[config.mk]
export PLATFORM = ihp-sg13g2
export DESIGN_NAME = ysyx_22051013_axi_rr_arbiter
export DESIGN_NICKNAME = d
export VERILOG_FILES = /design/src/rtl/ysyx_22051013_axi_rr_arbiter.sv
export SDC_FILE = /design/constraint.sdc
export NUM_CORES = 1
export LEC_CHECK = 0
export ABC_AREA = 1
export BUFFER_PORTS_ARGS = -buffer_cell sg13g2_buf_2
export CORE_ASPECT_RATIO = 2
export CORE_MARGIN = 25
export CORE_UTILIZATION = 35
export DETAILED_ROUTE_END_ITERATION = 10
export PLACE_DENSITY = 0.6
export SLEW_MARGIN = 20
export SYNTH_ARGS = -nofsm -noshare
export SYNTH_HDL_FRONTEND = slang
export SYNTH_SLANG_ARGS = --single-unit
[constraint.sdc]
create_clock -name clk -period 1.4 [get_ports clk]
set_input_delay 0.21 -clock clk [delete_from_list [all_inputs] [get_ports clk]]
set_output_delay 0.21 -clock clk [all_outputs]
set_load 0.05 [all_outputs]
[src/rtl/ysyx_22051013_axi_rr_arbiter.sv]
// Round-robin arbiter that funnels NREQ simple request/response ports onto a
// single AXI4 master port, keeping exactly one transaction in flight.
module ysyx_22051013_axi_rr_arbiter #(
  parameter int NREQ = 2,
  parameter int AW   = 64,
  parameter int DW   = 64,
  parameter int IDW  = 4
) (
  input  logic                   clk,
  input  logic                   rst,
  // requester side
  input  logic [NREQ-1:0]        req_valid,
  input  logic [NREQ-1:0]        req_we,
  input  logic [NREQ*AW-1:0]     req_addr,
  input  logic [NREQ*DW-1:0]     req_wdata,
  input  logic [NREQ*(DW/8)-1:0] req_wstrb,
  output logic [NREQ-1:0]        req_ready,
  output logic [NREQ-1:0]        resp_valid,
  output logic [DW-1:0]          resp_rdata,
  output logic                   resp_err,
  // AXI write address
  output logic [IDW-1:0]         aw_id,
  output logic [AW-1:0]          aw_addr,
  output logic                   aw_valid,
  input  logic                   aw_ready,
  // AXI write data
  output logic [DW-1:0]          w_data,
  output logic [DW/8-1:0]        w_strb,
  output logic                   w_valid,
  input  logic                   w_ready,
  // AXI write response
  input  logic [IDW-1:0]         b_id,
  input  logic [1:0]             b_resp,
  input  logic                   b_valid,
  output logic                   b_ready,
  // AXI read address
  output logic [IDW-1:0]         ar_id,
  output logic [AW-1:0]          ar_addr,
  output logic                   ar_valid,
  input  logic                   ar_ready,
  // AXI read data
  input  logic [IDW-1:0]         r_id,
  input  logic [DW-1:0]          r_data,
  input  logic [1:0]             r_resp,
  input  logic                   r_valid,
  output logic                   r_ready
);

  localparam int SW = DW / 8;
  // pointer/index width; a single requester still needs a 1-bit vector
  localparam int PW = (NREQ > 1) ? $clog2(NREQ) : 1;

  typedef enum logic [2:0] {
    S_IDLE,
    S_AR,
    S_R,
    S_WR,
    S_B
  } state_t;

  state_t          state;
  logic [PW-1:0]   rr_ptr;
  logic [PW-1:0]   cur_idx;
  logic            cur_we;
  logic [AW-1:0]   cur_addr;
  logic [DW-1:0]   cur_wdata;
  logic [SW-1:0]   cur_wstrb;
  logic            aw_done;
  logic            w_done;

  logic            grant_found;
  logic [PW-1:0]   grant_idx;
  logic [PW-1:0]   cand;
  logic [IDW-1:0]  cur_id;
  logic            aw_hs;
  logic            w_hs;

  assign cur_id = IDW'(cur_idx);

  // Channel controls decode straight from the state register so each valid
  // stays up until its handshake and AR/AW can never overlap.
  assign ar_valid = (state == S_AR);
  assign r_ready  = (state == S_R);
  assign aw_valid = (state == S_WR) && !aw_done;
  assign w_valid  = (state == S_WR) && !w_done;
  assign b_ready  = (state == S_B);

  assign ar_id   = cur_id;
  assign aw_id   = cur_id;
  assign ar_addr = cur_addr;
  assign aw_addr = cur_addr;
  assign w_data  = cur_wdata;
  assign w_strb  = cur_wstrb;

  assign aw_hs = aw_valid && aw_ready;
  assign w_hs  = w_valid && w_ready;

  // Find the first active requester at or after rr_ptr, wrapping around.
  always_comb begin
    grant_found = 1'b0;
    grant_idx   = '0;
    cand        = '0;
    for (int i = 0; i < NREQ; i++) begin
      cand = PW'((32'(rr_ptr) + 32'(i)) % NREQ);
      if (!grant_found && req_valid[cand]) begin
        grant_found = 1'b1;
        grant_idx   = cand;
      end
    end
  end

  // Grant pulse is combinational so the accept cycle is the IDLE cycle itself.
  always_comb begin
    req_ready = '0;
    if (state == S_IDLE && grant_found) begin
      req_ready = NREQ'(1) << grant_idx;
    end
  end

  // Transaction sequencer: grant, address phase(s), response, back to IDLE.
  always_ff @(posedge clk) begin
    if (rst) begin
      state      <= S_IDLE;
      rr_ptr     <= '0;
      cur_idx    <= '0;
      cur_we     <= 1'b0;
      cur_addr   <= '0;
      cur_wdata  <= '0;
      cur_wstrb  <= '0;
      aw_done    <= 1'b0;
      w_done     <= 1'b0;
      resp_valid <= '0;
      resp_rdata <= '0;
      resp_err   <= 1'b0;
    end else begin
      resp_valid <= '0;
      unique case (state)
        S_IDLE: begin
          if (grant_found) begin
            cur_idx   <= grant_idx;
            cur_we    <= req_we[grant_idx];
            cur_addr  <= req_addr[int'(grant_idx)*AW +: AW];
            cur_wdata <= req_wdata[int'(grant_idx)*DW +: DW];
            cur_wstrb <= req_wstrb[int'(grant_idx)*SW +: SW];
            rr_ptr    <= (grant_idx == PW'(NREQ - 1)) ? '0 : grant_idx + 1'b1;
            aw_done   <= 1'b0;
            w_done    <= 1'b0;
            state     <= req_we[grant_idx] ? S_WR : S_AR;
          end
        end
        S_AR: begin
          if (ar_ready) begin
            state <= S_R;
          end
        end
        S_R: begin
          if (r_valid && r_id == cur_id) begin
            resp_rdata <= r_data;
            resp_err   <= (r_resp != 2'b00);
            resp_valid <= NREQ'(1) << cur_idx;
            state      <= S_IDLE;
          end
        end
        S_WR: begin
          if ((aw_done || aw_hs) && (w_done || w_hs)) begin
            aw_done <= 1'b0;
            w_done  <= 1'b0;
            state   <= S_B;
          end else begin
            if (aw_hs) begin
              aw_done <= 1'b1;
            end
            if (w_hs) begin
              w_done <= 1'b1;
            end
          end
        end
        S_B: begin
          if (b_valid && b_id == cur_id) begin
            resp_err   <= (b_resp != 2'b00);
            resp_valid <= NREQ'(1) << cur_idx;
            state      <= S_IDLE;
          end
        end
        default: state <= S_IDLE;
      endcase
    end
  end

endmodule

After elaboration in Yosys (flattened, before gate mapping):

Cells that the tools add are included.

* multiplexer cells: 32
* shifts and indexed selects: 5
* $add $sub $neg: 2
* eq/ne operators: 13
* reductions and logical operators: 25
* magnitude comparators: 3

Operators by type and width (number)
* indexed part select 128 x 8 -> 64 bit: 2
* 2-to-1 mux 1 bit: 18
* indexed part select 16 x 5 -> 8 bit: 1
* 2-to-1 mux 3 bit: 5
* case mux 3 bit (5 select lines): 1
* logical AND 1 bit: 9
* AND reduction 3 bit: 3
* == test 4 x 1 -> 1 bit: 2
* 2-to-1 mux 2 bit: 4
* != test 2 x 1 -> 1 bit, second input constant: 4
* nonzero test 2 bit: 4
* == test 3 x 2 -> 1 bit, second input constant: 2
* less-than comparator 1 x 2 -> 1 bit, second input constant: 3
* != test 3 x 2 -> 1 bit, second input constant: 2
* case mux 1 bit (2 select lines): 3
* AND reduction 5 bit: 1
* case mux 2 bit (2 select lines): 1
* AND reduction 2 bit: 2
* left shift 1 x 1 -> 2 bit, first input constant: 2
* == test 3 x 1 -> 1 bit, second input constant: 1
* == test 3 bit, second input constant: 1
* zero test 1 bit: 3
* zero test 3 bit: 1
* adder 1 bit, second input constant: 2
* other kinds (2): 3

* register bits: 210
* bits of input ports: 359
* output and inout port bits: 282

Depth between registers and ports, before layout:

Gate-level depths: netlist of run 1.

* depth in word-level cells: 11
* gate-level depth with buffers: 10
* mapped depth without buffers: 10

Worst setup path before layout of run 1:

No wires, ideal clock.

* path type: reg2reg
* start point: register state[0]
* end point: register state[0]
* slack: 0.047 ns
* arrival: 1.235 ns
* stages on the path, launching flop included: 9
* setup time: 0.118 ns
* cell sequence: dfrbpq_1 inv_1 nor3_1 nand2b_1 nand3_1 inv_1 nand2_1 nand2_1 nor2b_1

RTL lines
* start: declaration: RTL line 61 `state_t state;`
* start signal: assignment: RTL line 148 `state <= req_we[grant_idx] ? S_WR : S_AR;`
* == test 3 x 1 -> 1 bit (*)
* named net ar_valid: RTL line 39 `output logic ar_valid,`
* != test 2 x 1 -> 1 bit (no line)
* AND reduction 5 bit (no line)

The timed path passes the listed nets; every way through them passes the cells marked *.
A chain may end at the register's enable or synchronous reset.

Final worst setup path of run 1:

* start point: register state[1]
* end point: register cur_addr[35] (netlist: ar_addr[35])

* cells in the longest elaborated chain, start to end: 2

Ends and longest elaborated chain
* zero test 3 bit: RTL line 137 `unique case (state)`
* AND reduction 2 bit (no line)
* end signal: assignment: RTL line 142 `cur_addr <= req_addr[int'(grant_idx)*AW +: AW];`
* end: declaration: RTL line 65 `logic [AW-1:0] cur_addr;`

No other way between the ends.

==> results.json, run 1 <==
{
  "report.final.slew_viol_count": 0,
  "area_growth_pct": 46.1,
  "finalCriticalPeriod_ns": 1.29,
  "yosysWarningCount": 1,
  "path_clk_slew_ns": 0.03,
  "synth.most_common_cell": "dfrbpq_1",
  "num_vias": 10400,
  "netlist_area_um2": 19100,
  "cts_max_level": 2,
  "routabilityCongestion": 0.664,
  "worstPathArrival_ns": 1.41,
  "cpPeakStageDelay_ns": 0.20,
  "grt_max_degree": 9,
  "max-clock-path-buffers": 3,
  "postSynthCellCount": 1129,
  "clock-root-buffer": "buf_16",
  "die_area_um2": 81900,
  "path_buf_inv": 4,
  "yosys_most_used_dff": "dfrbpq_1",
  "clock_skew_ns": 0.00483,
  "rows": 87,
  "diodes": 0,
  "fill_cells": 3224,
  "cp.depth": 9,
  "status": "finished clean",
  "clock_sinks": 210,
  "cp_cell_sequence": "nor3_2 > nand2b_2 > nor2_2 > buf_8 > buf_1 > buf_8 > buf_1 > nand2_1 > a21oi_1",
  "finalCritPeriodShare_pct": 92.5,
  "core_area_um2": 54100,
  "die_x_um": 215,
  "rr_worst_depth": 9,
  "initial_utilization_pct": 35.3,
  "drive_gt1_share_pct": 40.8,
  "p_per_area_nw_per_um2": 866,
  "cts_made_buffers": 32,
  "synth_largest_area_cell": "dfrbpq_1",
  "ios": 641,
  "fin_area_um2": 27900,
  "end_kind": "flop",
  "cap_violations": 0,
  "ys_seq_elements": 210,
  "dp.cells": 1983,
  "setup_viol": 0,
  "hpwlAfterDp_mm": 57.8,
  "globalRoute.totalOverflow": 0,
  "postPlaceCellArea_um2": 26100,
  "max-vdd-ir-drop_mv": 14.7,
  "max_freq_mhz": 773,
  "drv_fanout": 0,
  "grt_pass1_vias": 11000,
  "viasPerCell": 5.14,
  "grt_pass1_wl_mm": 90.9,
  "critPathTopFamily": "simple AND/OR/NAND/NOR gates",
  "max_slew_margin_pct": 90.5,
  "finalHoldViolations": 0,
  "cts_tree": "done",
  "drc": 0,
  "hold_path_class": "input port to flop",
  "first_pass_iters": 4,
  "tightest_slew_ns": 0.238,
  "crit_fanout": 7,
  "hold_buffers": 0,
  "p_leak_nw": 1810,
  "path_class": "flop to flop",
  "hold_depth": 3,
  "synthTopCellsByArea": "dfrbpq_1 (54%), a21oi_1 (6.8%), a22oi_1 (6.1%)",
  "postRouteAntennaNets": 0,
  "fin_cells": 2028,
  "port_buffers": 634,
  "yosys.cell_types.count": 28,
  "n_tap_cell": 0,
  "clock_latency_ns": 0.25,
  "ys_seq_area_share_pct": 53.9,
  "syn_avg_cell_area_um2": 16.9,
  "drt_iter0_drc": 508,
  "antenna_found_initial": 0,
  "critPathLaunchType": "flop",
  "die_h_um": 380,
  "synth_top_area_share_pct": 53.9,
  "routed_wl_mm": 66.9,
  "rsz0062_at_grt": "true",
  "wl_per_cell_um": 33.0,
  "track_usage_pct": 10.3,
  "nets": 2387,
  "cp.required_ns": 1.52,
  "slowest_stage": "dfrbpq_2",
  "ys_top_cells_by_count": "dfrbpq_1 (210), nand2_1 (150), a21oi_1 (143)"
}
-- area by class of cell --
cell class | instances | area (um2) | area share (%)
clock buffer | 34 | 1540 | 5.52
sequential | 210 | 10300 | 36.9
inverter | 87 | 492 | 1.76
timing repair buffer | 810 | 7620 | 27.3
tie | 216 | 1570 | 5.62
multi-input combinational | 671 | 6400 | 22.9
-- state kept, by name, summed over array words and instances, names as in the netlist --
| name | count |
|---|---|
| w_data | 64 |
| w_strb | 8 |
| aw_done | 1 |
| ar_addr | 64 |
| state | 3 |
| resp_err | 1 |
| resp_valid | 2 |
| w_done | 1 |
| resp_rdata | 64 |
| rr_ptr | 1 |
| cur_idx | 1 |
-- layer usage --
layer	routed length, um	track usage (%)	up-vias
Metal5	54	0	-
Metal4	1230	0.345	4
Metal3	34700	18.5	156
Metal2	30800	22.6	4766
Metal1	-	-	5491
-- final timing paths --
check / slack (ns) / endpoint / from
max: 0.11 / ar_addr[35]$_SDFFE_PP0P_ / state[1]$_SDFFE_PP0P_
min: 0.13 / resp_rdata[55]$_SDFFE_PP0P_ / r_data[55]
max reg2reg: 0.11 / ar_addr[35]$_SDFFE_PP0P_ / state[1]$_SDFFE_PP0P_
min reg2reg: 0.30 / w_data[19]$_SDFFE_PP0P_ / w_data[19]$_SDFFE_PP0P_
-- cells in the final DEF (no fill, tap or decap) --
master	instances
buf_2	663
tiehi	210
dfrbpq_1	206
nand2_1	150
a21oi_1	142
buf_1	112
a22oi_1	107
inv_1	81
o21ai_1	67
a21oi_2	66
nand2b_1	62
buf_16	36
nand3_1	31
buf_8	24
nor2_1	16
nand2_2	13
buf_4	9
tielo	6
nor2b_1	5
nor2_2	4
inv_2	4
dfrbpq_2	4
inv_4	2
nor3_2	2
xnor2_1	2
nand2b_2	1
nor3_1	1
a21o_1	1
or2_1	1
-- metrics by stage --
stage	util (%)	worst slack (ns)	total power [mW]	setup TNS [ns]	hold WS, ns
after CTS	51.3	0.00587	24.1	0	0.0817
after global placement	48.2	-0.0438	18.5	-0.0846	0.292
final	51.6	0.106	24.2	0	0.129
after floorplan	-	0.0470	16.0	0	0.275
after detailed placement	48.2	-0.156	18.6	-3.16	0.292
after global routing	51.6	-0.00297	25.2	-0.00297	0.0739
-- where the power goes --
| part | switching [mW] | total, mW | internal [mW] |
|---|---|---|---|
| clock network | 1.82 | 5.35 | 3.53 |
| logic | 5.72 | 8.52 | 2.80 |
| registers | 0.536 | 10.3 | 9.75 |
-- worst min-delay path: stages --
cell and delay (ns):
buf_2 0.06, inv_1 0.04, a21oi_2 0.04
-- timing repair --
item / in CTS / in global routing
endpoints found under the setup margin: 39 / 108
gates resized for setup: 10 / 18
pin swaps: 3 / 4
setup buffers: 7 / 5
-- cell families after synthesis --
logic type      after synthesis  share of synthesized area (%)
other cells                   2                         0.0760
simple gates                286                           12.3
buf+inv                     246                           12.6
xor+xnor                      2                          0.152
compound gates              383                           21.1
flops                       210                           53.9
(Power assumes the default switching activity.)
==> run 2, diff against run 1 <==
- BUFFER_PORTS_ARGS: -buffer_cell sg13g2_buf_2 -> unset
- DONT_BUFFER_PORTS: unset -> 1
- PLACE_DENSITY: 0.6 -> 0.46
==> run 2 against run 1 <==
Compared with the run above:
- sequential share of layout area increased by 9.3 points
- register-to-register slack about the same
- power fell by 6.0%
- sequential cell count stayed put
- combinational power down 29%
- die area unchanged
- clock skew about the same
- critical path type unchanged
- largest cell class unchanged
- largest power group unchanged
==> results.json, run 2 (same netlist as run 1, synthesis figures left out) <==
{
  "port_buffers": 0,
  "clock-root-buffer": "buf_16",
  "viasPerCell": 5.83,
  "dp.cells": 1386,
  "drv_fanout": 0,
  "drt_iter0_drc": 429,
  "routabilityCongestion": 0.632,
  "wl_per_cell_um": 40.9,
  "grt_pass1_wl_mm": 78.5,
  "fin_cells": 1426,
  "hpwlAfterDp_mm": 49.2,
  "antenna_found_initial": 0,
  "ios": 641,
  "cts_tree": "done",
  "fin_hold_ws_ns": 0.0237,
  "path_class": "flop to flop",
  "track_usage_pct": 9.05,
  "cap_violations": 0,
  "grt_pass1_vias": 8683,
  "rows": 87,
  "initial_utilization_pct": 35.3,
  "p_per_area_nw_per_um2": 1020,
  "wl_metal2_mm": 25.8,
  "n_tap_cell": 0,
  "routed_wl_mm": 58.3,
  "finalCritPeriodShare_pct": 92.0,
  "die_x_um": 215,
  "globalRoute.totalOverflow": 0,
  "nets": 1785,
  "max_freq_mhz": 777,
  "report.final.slew_viol_count": 0,
  "critPathLaunchType": "flop",
  "finalPower_mw": 22.7,
  "num_vias": 8307,
  "path_clk_slew_ns": 0.03,
  "tightest_slew_ns": 0.488,
  "layout_common_cells": "dfrbpq_1 (210), tiehi (210), nand2_1 (150)",
  "core_area_um2": 54100,
  "status": "finished clean",
  "finalHoldViolations": 0,
  "max-clock-path-buffers": 3,
  "routed-wl-metal3_mm": 31.2,
  "hold_path_class": "input port to flop",
  "max-vdd-ir-drop_mv": 14.7,
  "setup_viol": 0,
  "grt_max_degree": 141,
  "first_pass_iters": 4,
  "max_slew_margin_pct": 80.5,
  "worstPathArrival_ns": 1.41,
  "drc": 0,
  "wl_metal4_mm": 1.22,
  "p_leak_nw": 2100,
  "die_area_um2": 81900,
  "crit_fanout": 8,
  "end_kind": "flop",
  "clock_skew_ns": 0.00532,
  "cts_max_level": 2,
  "cts_made_buffers": 32,
  "finalCriticalPeriod_ns": 1.29,
  "cp.required_ns": 1.52,
  "fin_util_pct": 41.1,
  "diodes": 0,
  "clock_sinks": 210,
  "hold_buffers": 0,
  "clock_latency_ns": 0.25,
  "die_h_um": 380,
  "drive_gt1_share_pct": 13.4,
  "area_growth_pct": 16.5,
  "postRouteAntennaNets": 0
}
run 2: cell type report:
type                    instances  area, um2
repair buffers                208       1980
tie cells                     216       1570
inverters                      87        490
clock buffers                  34       1540
multi-input cells             671       6400
fillers                      3368      31900
flip-flops and latches        210      10300
run 2: worst paths after layout:
check | to | slack, ns | cells past startpoint | from
min | ar_addr[60]$_SDFFE_PP0P_ | 0.02 | 1 | rst
max | w_data[36]$_SDFFE_PP0P_ | 0.11 | 11 | rr_ptr$_SDFFE_PP0P_
min reg2reg | w_done$_SDFFE_PP0P_ | 0.32 | 2 | w_done$_SDFFE_PP0P_
max reg2reg | w_data[36]$_SDFFE_PP0P_ | 0.11 | 11 | rr_ptr$_SDFFE_PP0P_
run 2: report_power, final:
| group | internal [mW] | switching (mW) | total, mW |
|---|---|---|---|
| Combinational | 1.76 | 4.32 | 6.08 |
| Clock | 3.53 | 1.85 | 5.39 |
| Sequential | 9.74 | 1.52 | 11.3 |
| Total | 15.0 | 7.69 | 22.7 |
run 2: timing repair:
item	in CTS	in global routing
setup endpoints to repair	18	75
setup buffers	4	2
resized for setup	6	16
pin swaps	2	3
run 2: routing by layer:
| layer | share of wire, % | track usage, % | vias up |
|---|---|---|---|
| Metal5 | 0 | 0 | - |
| Metal4 | 2.1 | 0.159 | 0 |
| Metal3 | 54 | 16.8 | 112 |
| Metal2 | 44 | 19.5 | 3906 |
| Metal1 | - | - | 4289 |
run 2: critical path, stage by stage (launching register included):
cell and delay [ns]:
dfrbpq_1 0.19, inv_2 0.04, nand2_1 0.06, nand2_2 0.06, buf_4 0.10, inv_2 0.04
nor2_2 0.11, buf_4 0.15, buf_8 0.10, buf_1 0.11, nand2_1 0.10, a21oi_1 0.09
run 2: stage by stage:
step | setup WS, ns | setup TNS (ns) | area, um2
2_1_floorplan | 0.0470 | 0 | 20700
3_3_place_gp | -0.0283 | -0.226 | 20600
3_5_place_dp | -0.0362 | -0.337 | 20600
4_1_cts | 0.0000553 | 0 | 22200
5_1_grt | -0.00392 | -0.00782 | 22300
6_report | 0.112 | 0 | 22300
==> run 3, diff against run 2 <==
- CORE_MARGIN: 25 -> unset
==> run 3 against run 2 <==
Compared with the run above:
- via count fell by 2.4%
- worst setup slack improved by 0.0023 ns
- global-route usage increased by 0.12 points
- design area is 0.60% higher
- non-clock buffer count is the same
- sequential cell count did not move
- register-to-register slack better by 0.03 ns
- sequential share of layout area down 0.26 points
- fmax is 0.18% higher
- first-iteration DRC count is 29% lower
- combinational power fell by 4.1%
- critical endpoint is now req_ready[1]
- highest routed layer unchanged
==> results.json, run 3 (same netlist as run 1, synthesis figures left out) <==
{
  "core_area_um2": 54100,
  "clock_sinks": 210,
  "rows": 87,
  "routed_wl_mm": 52.9,
  "nets": 1785,
  "cts_made_buffers": 32,
  "die_x_um": 200,
  "worstPathArrival_ns": 1.08,
  "hold_buffers": 0,
  "p_seq_share_pct": 50.3,
  "viasPerCell": 5.69,
  "clock_latency_ns": 0.25,
  "p_per_area_nw_per_um2": 1010,
  "grt_pass1_vias": 8644,
  "cts_tree": "done",
  "grt_max_degree": 141,
  "port_buffers": 0,
  "setup_ws_ns": 0.115,
  "p_leak_nw": 2090,
  "globalRoute.totalOverflow": 0,
  "hold_path_class": "input port to flop",
  "drt_iter0_drc": 305,
  "finalCritPeriodShare_pct": 91.8,
  "postRouteAntennaNets": 0,
  "layout_common_cells": "tiehi (210), dfrbpq_1 (209), nand2_1 (150)",
  "rsz0062_at_grt": "true",
  "drive_gt1_share_pct": 13.5,
  "clkPwrFrac_pct": 23.9,
  "ios": 641,
  "cap_violations": 0,
  "track_usage_pct": 9.17,
  "drv_fanout": 0,
  "finalHoldViolations": 0,
  "die_h_um": 365,
  "grt_pass1_wl_mm": 73.3,
  "max-clock-path-buffers": 3,
  "report.final.slew_viol_count": 0,
  "wl_per_cell_um": 37.1,
  "clock-root-buffer": "buf_16",
  "n_tap_cell": 0,
  "max_freq_mhz": 778,
  "cts_max_level": 2,
  "area_growth_pct": 17.2,
  "first_pass_iters": 4,
  "max_slew_margin_pct": 79.8,
  "setup_viol": 0,
  "p_sw_share_pct": 33.6,
  "tightest_slew_ns": 0.507,
  "end_kind": "primary output",
  "fin_hold_ws_ns": 0.0294,
  "initial_utilization_pct": 35.3,
  "drc": 0,
  "finalCriticalPeriod_ns": 1.29,
  "fill_cells": 3364,
  "max-vdd-ir-drop_mv": 11.8,
  "path_clk_slew_ns": 0.03,
  "layout_commonest_cell": "tiehi",
  "die_area_um2": 73200,
  "routabilityCongestion": 0.618,
  "cp.required_ns": 1.19,
  "crit_fanout": 8,
  "num_vias": 8107,
  "clock_skew_ns": 0.00482,
  "p_int_mw": 15.0,
  "diodes": 0,
  "hpwlAfterDp_mm": 43.8,
  "status": "finished clean",
  "critPathLaunchType": "flop",
  "power.switching_mw": 7.57,
  "path_class": "flop to primary output",
  "antenna_found_initial": 0,
  "dpl_worst_slack_ns": -0.0602,
  "power.share.combinational_pct": 25.9
}
## run 3: per-layer routing
layer | wire [um] | vias to the layer above | GRT usage (%)
Metal3 | 28000 | 92 | 16.9
Metal5 | 0 | - | 0
Metal1 | - | 4294 | -
Metal2 | 24400 | 3721 | 19.9
Metal4 | 506 | 0 | 0.0237
## run 3: what timing repair did
action | in CTS | in global routing
setup buffers | 3 | 5
resized for setup | 8 | 24
endpoints found under the setup margin | 14 | 92
pin swaps | 2 | 4
## run 3: cell type report
cell class	instances	area, um2	share of cell area (%)
multi-input combinational	671	6400	28.6
inverter	87	488	2.18
sequential	210	10300	45.9
tie	216	1570	7.00
timing repair buffer	208	2110	9.41
clock buffer	34	1540	6.89
## run 3: stage by stage
| step | setup TNS, ns | instance area, um2 | cells | power [mW] | utilization [%] |
|---|---|---|---|---|---|
| 2_1_floorplan | 0 | 20700 | 1343 | 16.0 | - |
| 3_3_place_gp | -0.0184 | 20600 | 1384 | 17.1 | 38.1 |
| 3_5_place_dp | -0.627 | 20600 | 1384 | 17.1 | 38.1 |
| 4_1_cts | 0 | 22200 | 1421 | 22.6 | 41.0 |
| 5_1_grt | -0.0138 | 22400 | 1426 | 23.5 | 41.4 |
| 6_report | 0 | 22400 | 1426 | 22.6 | 41.4 |
## run 3: power by group through the flow
stage	registers [mW]	logic [mW]	clock network, mW
finish	11.3	5.83	5.39
global route	11.4	6.39	5.70
CTS	11.4	5.73	5.48
detailed placement	11.4	5.67	0
global placement	11.4	5.65	0
floorplan	11.9	4.08	0
## run 3: worst paths after layout
check | start | to | slack [ns] | cells past startpoint
setup / recovery | rr_ptr$_SDFFE_PP0P_ | req_ready[1] | 0.11 | 8
hold / removal | rst | w_data[17]$_SDFFE_PP0P_ | 0.03 | 1
setup reg to reg | state[2]$_SDFFE_PP0P_ | w_strb[0]$_SDFFE_PP0P_ | 0.14 | 8
hold reg to reg | aw_done$_SDFFE_PP0P_ | aw_done$_SDFFE_PP0P_ | 0.31 | 2
## run 3: worst max-delay path: stages (launching register included)
cell	delay, ns
dfrbpq_2	0.19
inv_2	0.03
nand2_1	0.04
nand2_2	0.08
buf_8	0.11
nor2_2	0.10
buf_8	0.11
buf_16	0.08
buf_16	0.07
